--- config.mk ---
export PLATFORM = asap7
export DESIGN_NAME = wb_cdb_arbiter
export DESIGN_NICKNAME = d
export VERILOG_FILES = /design/src/rtl/wb_cdb_arbiter_pkg.sv /design/src/rtl/wb_cdb_arbiter_fifo.sv /design/src/rtl/wb_cdb_arbiter.sv
export SDC_FILE = /design/constraint.sdc
export NUM_CORES = 1
export LEC_CHECK = 0
export ABC_CLOCK_PERIOD_IN_PS = 1350
export BUFFER_PORTS_ARGS = -buffer_cell BUFx2_ASAP7_75t_R
export CORE_MARGIN = 1.5
export CORE_UTILIZATION = 45
export CORNER = TC
export CTS_BUF_LIST = BUFx8_ASAP7_75t_R BUFx16f_ASAP7_75t_R
export CTS_CLUSTER_SIZE = 16
export DETAILED_ROUTE_END_ITERATION = 16
export GPL_ROUTABILITY_DRIVEN = 0
export PLACE_DENSITY_LB_ADDON = 0.12
export SETUP_SLACK_MARGIN = 50.0
export SLEW_MARGIN = 10
export SYNTH_ARGS = -nofsm -noshare
export SYNTH_HDL_FRONTEND = slang
export SYNTH_SLANG_ARGS = --single-unit
--- constraint.sdc ---
# times in ps, capacitances in fF
create_clock -name i_clk -period 1350 [get_ports i_clk]
set_input_delay 67.5 -clock i_clk [delete_from_list [all_inputs] [get_ports i_clk]]
set_output_delay 67.5 -clock i_clk [all_outputs]
set_load 10 [all_outputs]
--- src/rtl/wb_cdb_arbiter_pkg.sv ---
// rtl/wb_cdb_arbiter_pkg.sv - shared widths, writeback source indices and round-robin helper
//
// Purpose: constants shared by the writeback CDB arbiter and its result FIFOs.
// Ports:   none (package).
package wb_cdb_arbiter_pkg;

   localparam int WORD_WIDTH    = 32;
   localparam int ROB_DEPTH     = 16;

   localparam int WB_SRC_ALU    = 0;
   localparam int WB_SRC_MUL    = 1;
   localparam int WB_SRC_DIV    = 2;
   localparam int WB_SRC_LOAD   = 3;
   localparam int WB_SRC_BR     = 4;

   localparam int WB_NUM_SRC    = 5;
   localparam int WB_NUM_CDB    = 2;
   localparam int WB_FIFO_DEPTH = 4;

   // Width of a source index as driven on cdb_src.
   localparam int WB_SRC_W      = 3;

   // (base + offset) mod num_src, valid while base < num_src and offset <= num_src.
   function automatic logic [WB_SRC_W-1:0] wb_rr_index(input logic [WB_SRC_W-1:0] base,
                                                      input int unsigned          offset,
                                                      input int unsigned          num_src);
      int unsigned sum;
      sum = 32'(base) + offset;
      if (sum >= num_src) begin
         sum = sum - num_src;
      end
      return WB_SRC_W'(sum);
   endfunction

endpackage

--- src/rtl/wb_cdb_arbiter_fifo.sv ---
// rtl/wb_cdb_arbiter_fifo.sv - per-source result FIFO for the writeback CDB arbiter
//
// Purpose: synchronous FIFO holding {data, tag} results of one writeback source.
// Ports:
//   i_clk, i_rst     clock, asynchronous active-high reset
//   i_flush          empties the FIFO; wins over push and pop
//   i_push, i_wdata  write request and entry
//   i_pop            remove the head entry
//   o_head           current head entry (valid while !o_empty)
//   o_count          number of stored entries
//   o_empty, o_full  occupancy flags
module wb_fifo #(
   parameter int WIDTH = 36,
   parameter int DEPTH = 4
) (
   input  logic                     i_clk,
   input  logic                     i_rst,
   input  logic                     i_flush,
   input  logic                     i_push,
   input  logic [WIDTH-1:0]         i_wdata,
   input  logic                     i_pop,
   output logic [WIDTH-1:0]         o_head,
   output logic [$clog2(DEPTH):0]   o_count,
   output logic                     o_empty,
   output logic                     o_full
);

   localparam int PTR_W = $clog2(DEPTH);
   localparam int CNT_W = PTR_W + 1;

   logic [WIDTH-1:0] r_mem [DEPTH];
   logic [PTR_W-1:0] r_wr_ptr;
   logic [PTR_W-1:0] r_rd_ptr;
   logic [CNT_W-1:0] r_count;
   logic             w_do_push;
   logic             w_do_pop;

   assign o_empty   = (r_count == '0);
   assign o_full    = (r_count == CNT_W'(DEPTH));
   assign o_count   = r_count;
   assign o_head    = r_mem[r_rd_ptr];

   // A full FIFO still accepts a write when the head leaves on the same edge.
   assign w_do_pop  = i_pop && !o_empty;
   assign w_do_push = i_push && (!o_full || w_do_pop);

   always_ff @(posedge i_clk) begin
      if (w_do_push && !i_flush) begin
         r_mem[r_wr_ptr] <= i_wdata;
      end
   end

   always_ff @(posedge i_clk or posedge i_rst) begin
      if (i_rst) begin
         r_wr_ptr <= '0;
         r_rd_ptr <= '0;
         r_count  <= '0;
      end else if (i_flush) begin
         r_wr_ptr <= '0;
         r_rd_ptr <= '0;
         r_count  <= '0;
      end else begin
         if (w_do_push) begin
            r_wr_ptr <= r_wr_ptr + PTR_W'(1);
         end
         if (w_do_pop) begin
            r_rd_ptr <= r_rd_ptr + PTR_W'(1);
         end
         r_count <= r_count + CNT_W'(w_do_push) - CNT_W'(w_do_pop);
      end
   end

endmodule

--- src/rtl/wb_cdb_arbiter.sv ---
// rtl/wb_cdb_arbiter.sv - round-robin sharing of the result buses among the writeback sources
//
// Purpose: buffers each writeback source in its own FIFO and grants up to NUM_CDB
//          FIFO heads per cycle onto registered result buses (ROB/PRF write, wakeup).
// Ports:
//   i_clk, i_rst       clock, asynchronous active-high reset
//   i_flush            discards all buffered results and in-flight bus values
//   i_src_valid/data/tag  per-source results, source i at slice i
//   o_src_ready        bit i set while FIFO i has at least 2 free entries
//   o_cdb_valid/data/tag/src  registered bus outputs, bus b at slice b
//   o_overflow_err     sticky: a result was dropped at a full FIFO
module wb_cdb_arbiter
   import wb_cdb_arbiter_pkg::*;
#(
   parameter int WORD_WIDTH = wb_cdb_arbiter_pkg::WORD_WIDTH,
   parameter int ROB_DEPTH  = wb_cdb_arbiter_pkg::ROB_DEPTH,
   parameter int NUM_SRC    = WB_NUM_SRC,
   parameter int NUM_CDB    = WB_NUM_CDB,
   parameter int FIFO_DEPTH = WB_FIFO_DEPTH,
   parameter int TAG_W      = $clog2(ROB_DEPTH)
) (
   input  logic                          i_clk,
   input  logic                          i_rst,
   input  logic                          i_flush,
   input  logic [NUM_SRC-1:0]            i_src_valid,
   input  logic [NUM_SRC*WORD_WIDTH-1:0] i_src_data,
   input  logic [NUM_SRC*TAG_W-1:0]      i_src_tag,
   output logic [NUM_SRC-1:0]            o_src_ready,
   output logic [NUM_CDB-1:0]            o_cdb_valid,
   output logic [NUM_CDB*WORD_WIDTH-1:0] o_cdb_data,
   output logic [NUM_CDB*TAG_W-1:0]      o_cdb_tag,
   output logic [NUM_CDB*WB_SRC_W-1:0]   o_cdb_src,
   output logic                          o_overflow_err
);

   localparam int ENT_W = WORD_WIDTH + TAG_W;
   localparam int CNT_W = $clog2(FIFO_DEPTH) + 1;

   logic [ENT_W-1:0]            w_head  [NUM_SRC];
   logic [CNT_W-1:0]            w_count [NUM_SRC];
   logic [NUM_SRC-1:0]          w_empty;
   logic [NUM_SRC-1:0]          w_full;
   logic [NUM_SRC-1:0]          w_pop;
   logic [NUM_SRC-1:0]          w_drop;
   logic [NUM_CDB-1:0]          w_grant_vld;
   logic [WB_SRC_W-1:0]         w_grant_idx [NUM_CDB];
   logic [WB_SRC_W-1:0]         w_next_ptr;

   logic [WB_SRC_W-1:0]         r_rr_ptr;
   logic [NUM_CDB-1:0]          r_cdb_valid;
   logic [NUM_CDB*WORD_WIDTH-1:0] r_cdb_data;
   logic [NUM_CDB*TAG_W-1:0]    r_cdb_tag;
   logic [NUM_CDB*WB_SRC_W-1:0] r_cdb_src;
   logic                        r_overflow;

   for (genvar g = 0; g < NUM_SRC; g++) begin : g_src
      wb_fifo #(
         .WIDTH (ENT_W),
         .DEPTH (FIFO_DEPTH)
      ) u_fifo (
         .i_clk   (i_clk),
         .i_rst   (i_rst),
         .i_flush (i_flush),
         .i_push  (i_src_valid[g]),
         .i_wdata ({i_src_data[g*WORD_WIDTH +: WORD_WIDTH], i_src_tag[g*TAG_W +: TAG_W]}),
         .i_pop   (w_pop[g]),
         .o_head  (w_head[g]),
         .o_count (w_count[g]),
         .o_empty (w_empty[g]),
         .o_full  (w_full[g])
      );

      // Based on the registered count, so one result already in flight still fits.
      assign o_src_ready[g] = (CNT_W'(FIFO_DEPTH) - w_count[g]) >= CNT_W'(2);
      // Flushed inputs are discarded deliberately and do not count as overflow.
      assign w_drop[g] = i_src_valid[g] && w_full[g] && !w_pop[g] && !i_flush;
   end

   // Scan from r_rr_ptr; the n-th non-empty source found drives bus n.
   always_comb begin : arb
      logic [WB_SRC_W-1:0] idx;
      int                  rank;
      w_pop       = '0;
      w_grant_vld = '0;
      w_next_ptr  = r_rr_ptr;
      idx         = '0;
      rank        = 0;
      for (int b = 0; b < NUM_CDB; b++) begin
         w_grant_idx[b] = '0;
      end
      for (int k = 0; k < NUM_SRC; k++) begin
         idx = wb_rr_index(r_rr_ptr, k, NUM_SRC);
         if (!w_empty[idx] && rank < NUM_CDB) begin
            for (int b = 0; b < NUM_CDB; b++) begin
               if (rank == b) begin
                  w_grant_vld[b] = 1'b1;
                  w_grant_idx[b] = idx;
               end
            end
            w_pop[idx] = 1'b1;
            w_next_ptr = wb_rr_index(idx, 1, NUM_SRC);
            rank       = rank + 1;
         end
      end
   end

   always_ff @(posedge i_clk or posedge i_rst) begin
      if (i_rst) begin
         r_rr_ptr    <= '0;
         r_cdb_valid <= '0;
         r_cdb_data  <= '0;
         r_cdb_tag   <= '0;
         r_cdb_src   <= '0;
         r_overflow  <= 1'b0;
      end else begin
         r_overflow <= r_overflow | (|w_drop);
         if (i_flush) begin
            r_rr_ptr    <= '0;
            r_cdb_valid <= '0;
         end else begin
            r_rr_ptr    <= w_next_ptr;
            r_cdb_valid <= w_grant_vld;
            // Ungranted buses keep their last payload; only valid drops.
            for (int b = 0; b < NUM_CDB; b++) begin
               if (w_grant_vld[b]) begin
                  r_cdb_data[b*WORD_WIDTH +: WORD_WIDTH] <= w_head[w_grant_idx[b]][ENT_W-1:TAG_W];
                  r_cdb_tag[b*TAG_W +: TAG_W]            <= w_head[w_grant_idx[b]][TAG_W-1:0];
                  r_cdb_src[b*WB_SRC_W +: WB_SRC_W]      <= w_grant_idx[b];
               end
            end
         end
      end
   end

   assign o_cdb_valid    = r_cdb_valid;
   assign o_cdb_data     = r_cdb_data;
   assign o_cdb_tag      = r_cdb_tag;
   assign o_cdb_src      = r_cdb_src;
   assign o_overflow_err = r_overflow;

endmodule

== After elaboration in Yosys (flattened, before gate mapping) ==
Memories as Yosys holds them, arrays and structs flattened.
Index checks and enable logic that the tools add are counted.
W data, S select, Z words.
Storage, ports and cells
  bits in read-only memories: 0
  register bits: 119
  bits of input ports: 188
  output and inout port bits: 86
  bits in latches: 0
  memories kept: 5
  logic and storage cells: 324
  bits in writable memories: 720
Operators by class
  div/mod/pow operators: 0
  muxes and demuxes: 113
  multiply operators: 0
  reduce and logical (&&, ||, !) cells: 86
  $add $sub $neg: 47
  shift operators: 0
  magnitude comparators: 31
  eq/ne operators: 10
  bitwise operators: 8
Memories
  g_src[0].u_fifo.r_mem: depth 4, bits a word 36, read ports 1, clocked after Yosys merged registers in 0, write ports 1, line wb_cdb_arbiter_fifo.sv:31  | logic [WIDTH-1:0] r_mem [DEPTH];
  g_src[1].u_fifo.r_mem: depth 4, bits a word 36, read ports 1, clocked after Yosys merged registers in 0, write ports 1, line wb_cdb_arbiter_fifo.sv:31
  g_src[2].u_fifo.r_mem: depth 4, bits a word 36, read ports 1, clocked after Yosys merged registers in 0, write ports 1, line wb_cdb_arbiter_fifo.sv:31
  g_src[3].u_fifo.r_mem: depth 4, bits a word 36, read ports 1, clocked after Yosys merged registers in 0, write ports 1, line wb_cdb_arbiter_fifo.sv:31
  g_src[4].u_fifo.r_mem: depth 4, bits a word 36, read ports 1, clocked after Yosys merged registers in 0, write ports 1, line wb_cdb_arbiter_fifo.sv:31
Operators by type and width (count)
  $bmux W36 S3: 2
  $mux W36: 4
  $eq A32 B2 Y1 const B: 4
  $logic_not A32 Y1: 4
  $lt A32 B3 Y1 const B: 4
  $add A32 B2 Y32 const B: 3
  $mux W32: 3
  $mux W3: 30
  $mux W2: 25
  $logic_and A1 B1 Y1: 39
  $ge A4 B3 Y1 const B: 9
  $mux W1: 30
  $sub A3 B3 Y3 const B: 10
  $mux W5: 5
  $add A3 B1 Y4 const B: 6
  $mux W6: 4
  $add A2 B1 Y2 const B: 10
  $logic_not A1 Y1: 20
  $lt A3 B4 Y1 const B: 5
  $or A5 B5 Y5: 4
  $reduce_bool A2 Y1: 10
  $add A3 B1 Y3: 5
  $bmux W1 S3: 5
  $demux W1 S3: 5
  17 further kinds: 49

== Longest topological paths before layout ==
  depth in word-level cells: 23
  mapped depth: 18
  mapped depth without buffers: 14

== Modules after synthesis ==
Synthesis repeated with hierarchy kept, for this count alone.
Second synthesis, totals
  cells, all modules: 5514
  area, all modules: 663.725 sq um
Modules (own cells, without submodules)
  wb_fifo (g_src[1].u_fifo ...): cells an instance 899, instances 4, seq. area each 44.644 sq um, area an instance 107.936 sq um
  wb_cdb_arbiter: cells an instance 1019, instances 1, seq. area each 31.843 sq um, area an instance 124.061 sq um
  wb_fifo (g_src[0].u_fifo): cells an instance 899, instances 1, seq. area each 44.644 sq um, area an instance 107.921 sq um

== Least setup slack after synthesis ==
No wires, ideal clock.
  kind: reg2reg
  from: register g_src[4].u_fifo.r_count[1]
  to: register g_src[2].u_fifo.r_count[2]
  slack: 754.6 ps
  data arrival time: 576.7 ps
  data required time: 1331.2 ps
  library setup time: 18.8 ps
  buffers on the path: 2
  cell stages (with the launch flop): 16
  period minus slack after synthesis: 595.4 ps
  cells stage by stage: DFFASRHQNx1 AND3x1 BUFx2 AND4x1 OR4x1 OR2x2 BUFx2 OR4x1 AO32x2 AOI221x1 XNOR2x2 OR2x2 FAx1 XNOR2x2 XNOR2x2 AND2x2
On the way
  cells in the longest elaborated chain, start to end: 22
  elaborated cells between the ends (all ways): 45
  classes of those cells: 5 x add/sub; 4 x order compare; 20 x mux; 4 x bitwise; 12 x reduce/logical
RTL lines
  start, declared: line wb_cdb_arbiter_fifo.sv:34  | logic [CNT_W-1:0] r_count;
  start signal, assigned: line wb_cdb_arbiter_fifo.sv:69  | r_count <= r_count + CNT_W'(w_do_push) - CNT_W'(w_do_pop);
  $logic_not A3 Y1 (*): line wb_cdb_arbiter_fifo.sv:38  | assign o_empty = (r_count == '0);
  $bmux W1 S3: line wb_cdb_arbiter.sv:93  | if (!w_empty[idx] && rank < NUM_CDB) begin
  $mux W1 (not written as such): line wb_cdb_arbiter.sv:93
  $mux W1: line wb_cdb_arbiter.sv:93
  $lt A32 B3 Y1: line wb_cdb_arbiter.sv:93
  $logic_and A1 B1 Y1: line wb_cdb_arbiter.sv:93
  $mux W32: line wb_cdb_arbiter.sv:93
  $lt A32 B3 Y1: line wb_cdb_arbiter.sv:93
  [... 6 more ...]
  $logic_and A1 B1 Y1: line wb_cdb_arbiter.sv:93
  $mux W5 (*): line wb_cdb_arbiter.sv:93
  $logic_and A1 B1 Y1 (*): line wb_cdb_arbiter_fifo.sv:44  | assign w_do_pop = i_pop && !o_empty;
  $logic_or A1 B1 Y1: line wb_cdb_arbiter_fifo.sv:45  | assign w_do_push = i_push && (!o_full || w_do_pop);
  $logic_and A1 B1 Y1: line wb_cdb_arbiter_fifo.sv:45
  $add A3 B1 Y3: line wb_cdb_arbiter_fifo.sv:69
  $sub A3 B1 Y3 (*): line wb_cdb_arbiter_fifo.sv:69
  $mux W3 (*): line wb_cdb_arbiter_fifo.sv:58  | end else if (i_flush) begin
  end signal, assigned: line wb_cdb_arbiter_fifo.sv:69
  end, declared: line wb_cdb_arbiter_fifo.sv:34
Mark *: on every way between the ends. The rest lies on a longest branch, timed or not. The select of a mux whose other input is x is not followed.
A chain may end at the register's enable or synchronous reset.

== Final worst setup path ==
  from: register r_rr_ptr[2]
  to: memory g_src[0].u_fifo.r_mem[2][16]
On the way
  cells in the longest elaborated chain, start to end: 23
  elaborated cells between the ends (all ways): 88
  classes of those cells: 12 x add/sub; 19 x order compare; 36 x mux; 4 x bitwise; 17 x reduce/logical
RTL lines
  start, declared: line wb_cdb_arbiter.sv:49  | logic [WB_SRC_W-1:0] r_rr_ptr;
  start signal, assigned: line wb_cdb_arbiter.sv:121  | r_rr_ptr <= w_next_ptr;
  $sub A3 B3 Y3 (tied with other cells): line wb_cdb_arbiter_pkg.sv:30  | sum = sum - num_src;
  $mux W3 (tied with other cells): line wb_cdb_arbiter_pkg.sv:29  | if (sum >= num_src) begin
  $bmux W1 S3 / $mux W3 (equally long branches): line wb_cdb_arbiter.sv:93, wb_cdb_arbiter_pkg.sv:29
  $mux W1 (not written as such) / $bmux W1 S3 (equally long branches): line wb_cdb_arbiter.sv:93
  $mux W1: line wb_cdb_arbiter.sv:93
  $lt A32 B3 Y1 / $logic_not A1 Y1 (equally long branches): line wb_cdb_arbiter.sv:93
  $logic_and A1 B1 Y1: line wb_cdb_arbiter.sv:93
  $mux W32: line wb_cdb_arbiter.sv:93
  [... 7 more ...]
  $logic_and A1 B1 Y1: line wb_cdb_arbiter.sv:93
  $mux W5 (*): line wb_cdb_arbiter.sv:93
  $logic_and A1 B1 Y1 (*): line wb_cdb_arbiter_fifo.sv:44
  $logic_or A1 B1 Y1 (*): line wb_cdb_arbiter_fifo.sv:45
  $logic_and A1 B1 Y1 (*): line wb_cdb_arbiter_fifo.sv:45
  $logic_and A1 B1 Y1 (*): line wb_cdb_arbiter_fifo.sv:48  | if (w_do_push && !i_flush) begin
  $mux W1 (*): line wb_cdb_arbiter_fifo.sv:48
  $mux W1 (not written as such) (*): line wb_cdb_arbiter_fifo.sv:49  | r_mem[r_wr_ptr] <= i_wdata;
  end, declared: line wb_cdb_arbiter_fifo.sv:31
Marks and branches as above.

==> summary.md <==
| Metric | Value |
|---|---|
| Status | finished clean |
| Post-Place Setup Slack | 454.4 ps |
| Inst Count DP | 5299 |
| Power Total | 0.005453 W |
| Maximum vdd drop | 4.693 mV |
| Reg2reg path depth | 12 |
| Vias per inst | 7.949 |
| Lkg Pwr | 565.8 nW |
| Cell Count, Final, Fillers Out | 5748 |
| Core Region | 1394 µm² |
| Sw Ratio | 40.77% |
| Layout area overhead | 8.435% |
| Gr busiest metal | M2 |
| Die ar. | 1639 µm² |
| Post-CTS sizing | 0 |
| 1st-pass router iterations | 4 |
| Unrepaired setup endpoints after global routing | false |
| Die H | 40.48 µm |
| Standard-cell row count | 138 |
| Wirelength per Cell | 2.870 µm |
| DRC Markers | 0 |
| Sequential Power Share | 30.7% |
| DRT antenna net count | 0 |
| Logic pwr share | 58.9% |
| CP endpoint kind | register |
| Clock Tree Root | BUFx8 |
| Overall Global Routing Usage | 11.53% |
| Filler instances | 7456 |
| M2 Track Usage GR | 27.91% |
| Top cell type's share of synthesized area | 33.21% |
| HPWL Detailed | 11030 µm |
| Internal Power | 0.003229 W |
| Post CTS Setup Buffer Count | 0 |
| Share of post-route cells with drive strength above 1 | 37.80% |
| Synth Cell Area | 632.1 µm² |
| Avg Cell Area, Syn | 0.1289 µm² |
| Die width | 40.48 µm |
| # setup viols final | 0 |
| Fin. max-slew vios | 0 |
| Number of CTS-inserted buffers | 58 |
| Hold crit path type | in2reg |
| Max_slew headroom | 12.76% |
| CTS tree | done |
| GRT overflow | 0 |
| I/O Buffers | 273 |
| Detailed router's first-iteration violation count | 1177 |
| Yosys cell types | 50 |
| GRT M4 Usage | 4.147% |
| Vias in the first global route | 38910 |
| Pin count of the biggest net entering global routing | 118 |
| Leading area contributor after synthesis | DFFHQNx1 |
| Clock share of power | 10.4% |
| PwrDens | 7956 nW/µm² |
| CP required | 1446 ps |
| Synth area leaders | DFFHQNx1 33%, NAND2x1 10%, OA21x2 10% |
| Crit start category | register |
| Worst skew pair latency | 112 ps |
| Peak Freq | 1.064 GHz |
| Starting Density | 45.34% |
| Synth Register Bits | 839 |
| Max-Cap Viols | 0 |
| Area after DPL | 638.8 µm² |
| Clock slew at reported path FFs | 16 ps |
| Min Clock Period, post-route | 939.7 ps |
| Crit Path Max Fanout | 48 |
| Worst path arrival time | 1035 ps |
| Clk sink count | 839 |
| Crit Path Class | reg2reg |
| Routed vias | 45690 |
| Most frequent cells after synthesis | 751 x NAND2x1, 720 x DFFHQNx1, 630 x OA21x2, 538 x AO21x1, 360 x INVx1 |
| Design area | 685.5 µm² |
| Net load switching power | 0.002223 W |
| Reg area | 255.1 µm² |
| Sequential area share after synthesis | 40.35% |
| Ys Warns | 1 |
| Post-route setup slack | 410.3 ps |
| Area of the multi-input gates | 327.7 µm² |
| Count leader, synth | NAND2x1 |
| H-tree depth | 2 |
| Period Utilization, post-route | 69.61% |
| Wirelength, routed | 16500 µm |
| Worst-case clock skew | 13.21 ps |
| Hold depth | 4 |
| Final Hold Fails | 0 |
| Synth Instances | 4903 |
| Clock tree buffer depth | 3 |
| Ys flop type | DFFHQNx1 |
| NumNets Final | 5571 |
| Global-route M3 utilization | 22.26% |
| Setup TNS Final | 0 ps |
| Asr flop ratio synth | 14.18% |
| I/O Pins | 274 |
| Global-route wire length before repair | 23740 µm |
| Diode count | 0 |
| Slew @ Worst Pin | 279.2 ps |
-- worst paths after layout --
| path | from | end | slack (ps) |
|---|---|---|---|
| setup reg to reg | r_rr_ptr[2]$_DFFE_PP0P_ | g_src[0].u_fifo.r_mem[2][16]$_DFFE_PP_ | 410 |
| min in group asynchronous | i_rst | g_src[2].u_fifo.r_wr_ptr[1]$_DFFE_PP0P_ | 22 |
| max in group asynchronous | i_rst | o_cdb_data[17]$_DFFE_PP0P_ | 1178 |
| setup / recovery | r_rr_ptr[2]$_DFFE_PP0P_ | g_src[0].u_fifo.r_mem[2][16]$_DFFE_PP_ | 410 |
| hold / removal | i_src_valid[2] | g_src[2].u_fifo.o_count[0]$_DFF_PP0_ | 10 |
| hold reg to reg | o_cdb_src[2]$_DFFE_PP0P_ | o_cdb_src[2]$_DFFE_PP0P_ | 59 |
-- power by group through the flow --
stage	Clock [W]	Sequential (W)	Combinational (W)
2_1_floorplan	0	0.00166	0.00278
4_1_cts	0.000575	0.00167	0.00319
6_report	0.000568	0.00167	0.00321
3_3_place_gp	0	0.00170	0.00316
3_5_place_dp	0	0.00170	0.00316
5_1_grt	0.000597	0.00169	0.00333
-- critical path: stages (launching register included) --
cell and delay (ps):
DFFASRHQNx1 155, XNOR2x1 67, AND2x4 45, AO21x1 30, AOI211x1 41, OA33x2 56, AO32x2 58, AO22x1 35
AO211x2 93, AND4x1 142, BUFx3 93, NOR2x1 28, AO21x1 27
-- logic make-up after synthesis --
logic type / after synthesis / share of synthesized area, %
AOI/OAI and AO/OA: 1754 / 29.54
xor gates and xnor gates: 29 / 0.7381
adders and majority gates: 5 / 0.1615
DFF: 839 / 40.35
and+or+nand+nor: 1519 / 21.39
other: 1 / 0.006919
buffers and inverters: 756 / 7.812
-- area by class of cell --
cell class / instances / share of cell area [%]
clock buffer: 62 / 2.774
clock inverter: 22 / 0.1446
inverter: 363 / 2.338
multi-input combinational: 3307 / 47.80
sequential: 839 / 37.21
tap: 346 / 1.472
tie: 119 / 0.7594
timing repair buffer: 690 / 7.500
-- cells in the final DEF, fill, tap and decap left out, types with 4 or more instances in the layout --
cell | synthesis | routed
BUFx6f | 16 | 6
NAND2x1 | 751 | 751
BUFx16f | 0 | 56
INVx2 | 3 | 9
DFFASRHQNx1 | 119 | 119
FAx1 | 5 | 5
AOI221x1 | 14 | 14
OA21x2 | 630 | 630
AOI211x1 | 16 | 16
OA211x2 | 307 | 307
OAI21x1 | 123 | 123
DFFHQNx1 | 720 | 720
OR3x1 | 26 | 26
OR5x1 | 7 | 7
BUFx2 | 305 | 638
BUFx3 | 43 | 46
XNOR2x2 | 27 | 27
TIEHIx1 | 1 | 119
OA31x2 | 21 | 21
OR2x2 | 159 | 159
AND2x4 | 5 | 5
BUFx8 | 0 | 6
AO222x2 | 10 | 10
AO21x1 | 538 | 538
AO221x1 | 32 | 31
OR4x1 | 47 | 47
AND3x1 | 76 | 76
INVx1 | 360 | 375
AND4x1 | 41 | 41
NAND3x1 | 4 | 4
NOR2x1 | 295 | 295
AND2x2 | 101 | 101
AO32x1 | 9 | 9
AOI21x1 | 31 | 31
-- repair_timing --
item | CTS | global route
endpoints found under the hold margin | 781 | 2
hold buffers | 364 | 1
setup endpoints to repair | 0 | 0
-- per-layer routing --
metal  wire [µm]  vias up
M7             0        -
M6             0        0
M5           506        2
M4          1867      348
M3          7524     2609
M2          6596    25350
M1             -    17380
-- sequential cells by signal, indices dropped and copies added, names as in the netlist --
| name | count |
|---|---|
| g_src.u_fifo.o_count | 15 |
| g_src.u_fifo.r_mem | 720 |
| g_src.u_fifo.r_rd_ptr | 10 |
| g_src.u_fifo.r_wr_ptr | 10 |
| o_cdb_data | 64 |
| o_cdb_src | 6 |
| o_cdb_tag | 8 |
| o_cdb_valid | 2 |
| o_overflow_err | 1 |
| r_rr_ptr | 3 |
-- per-stage QoR --
stage | util (%) | hold slack (ps)
finish | 49.16 | 10.31
global route | 49.16 | 0.7161
CTS | 49.15 | 0.2337
detailed placement | 45.82 | 58.19
global placement | 45.82 | 58.20
floorplan | - | 56.01
(Power assumes the default switching activity.)
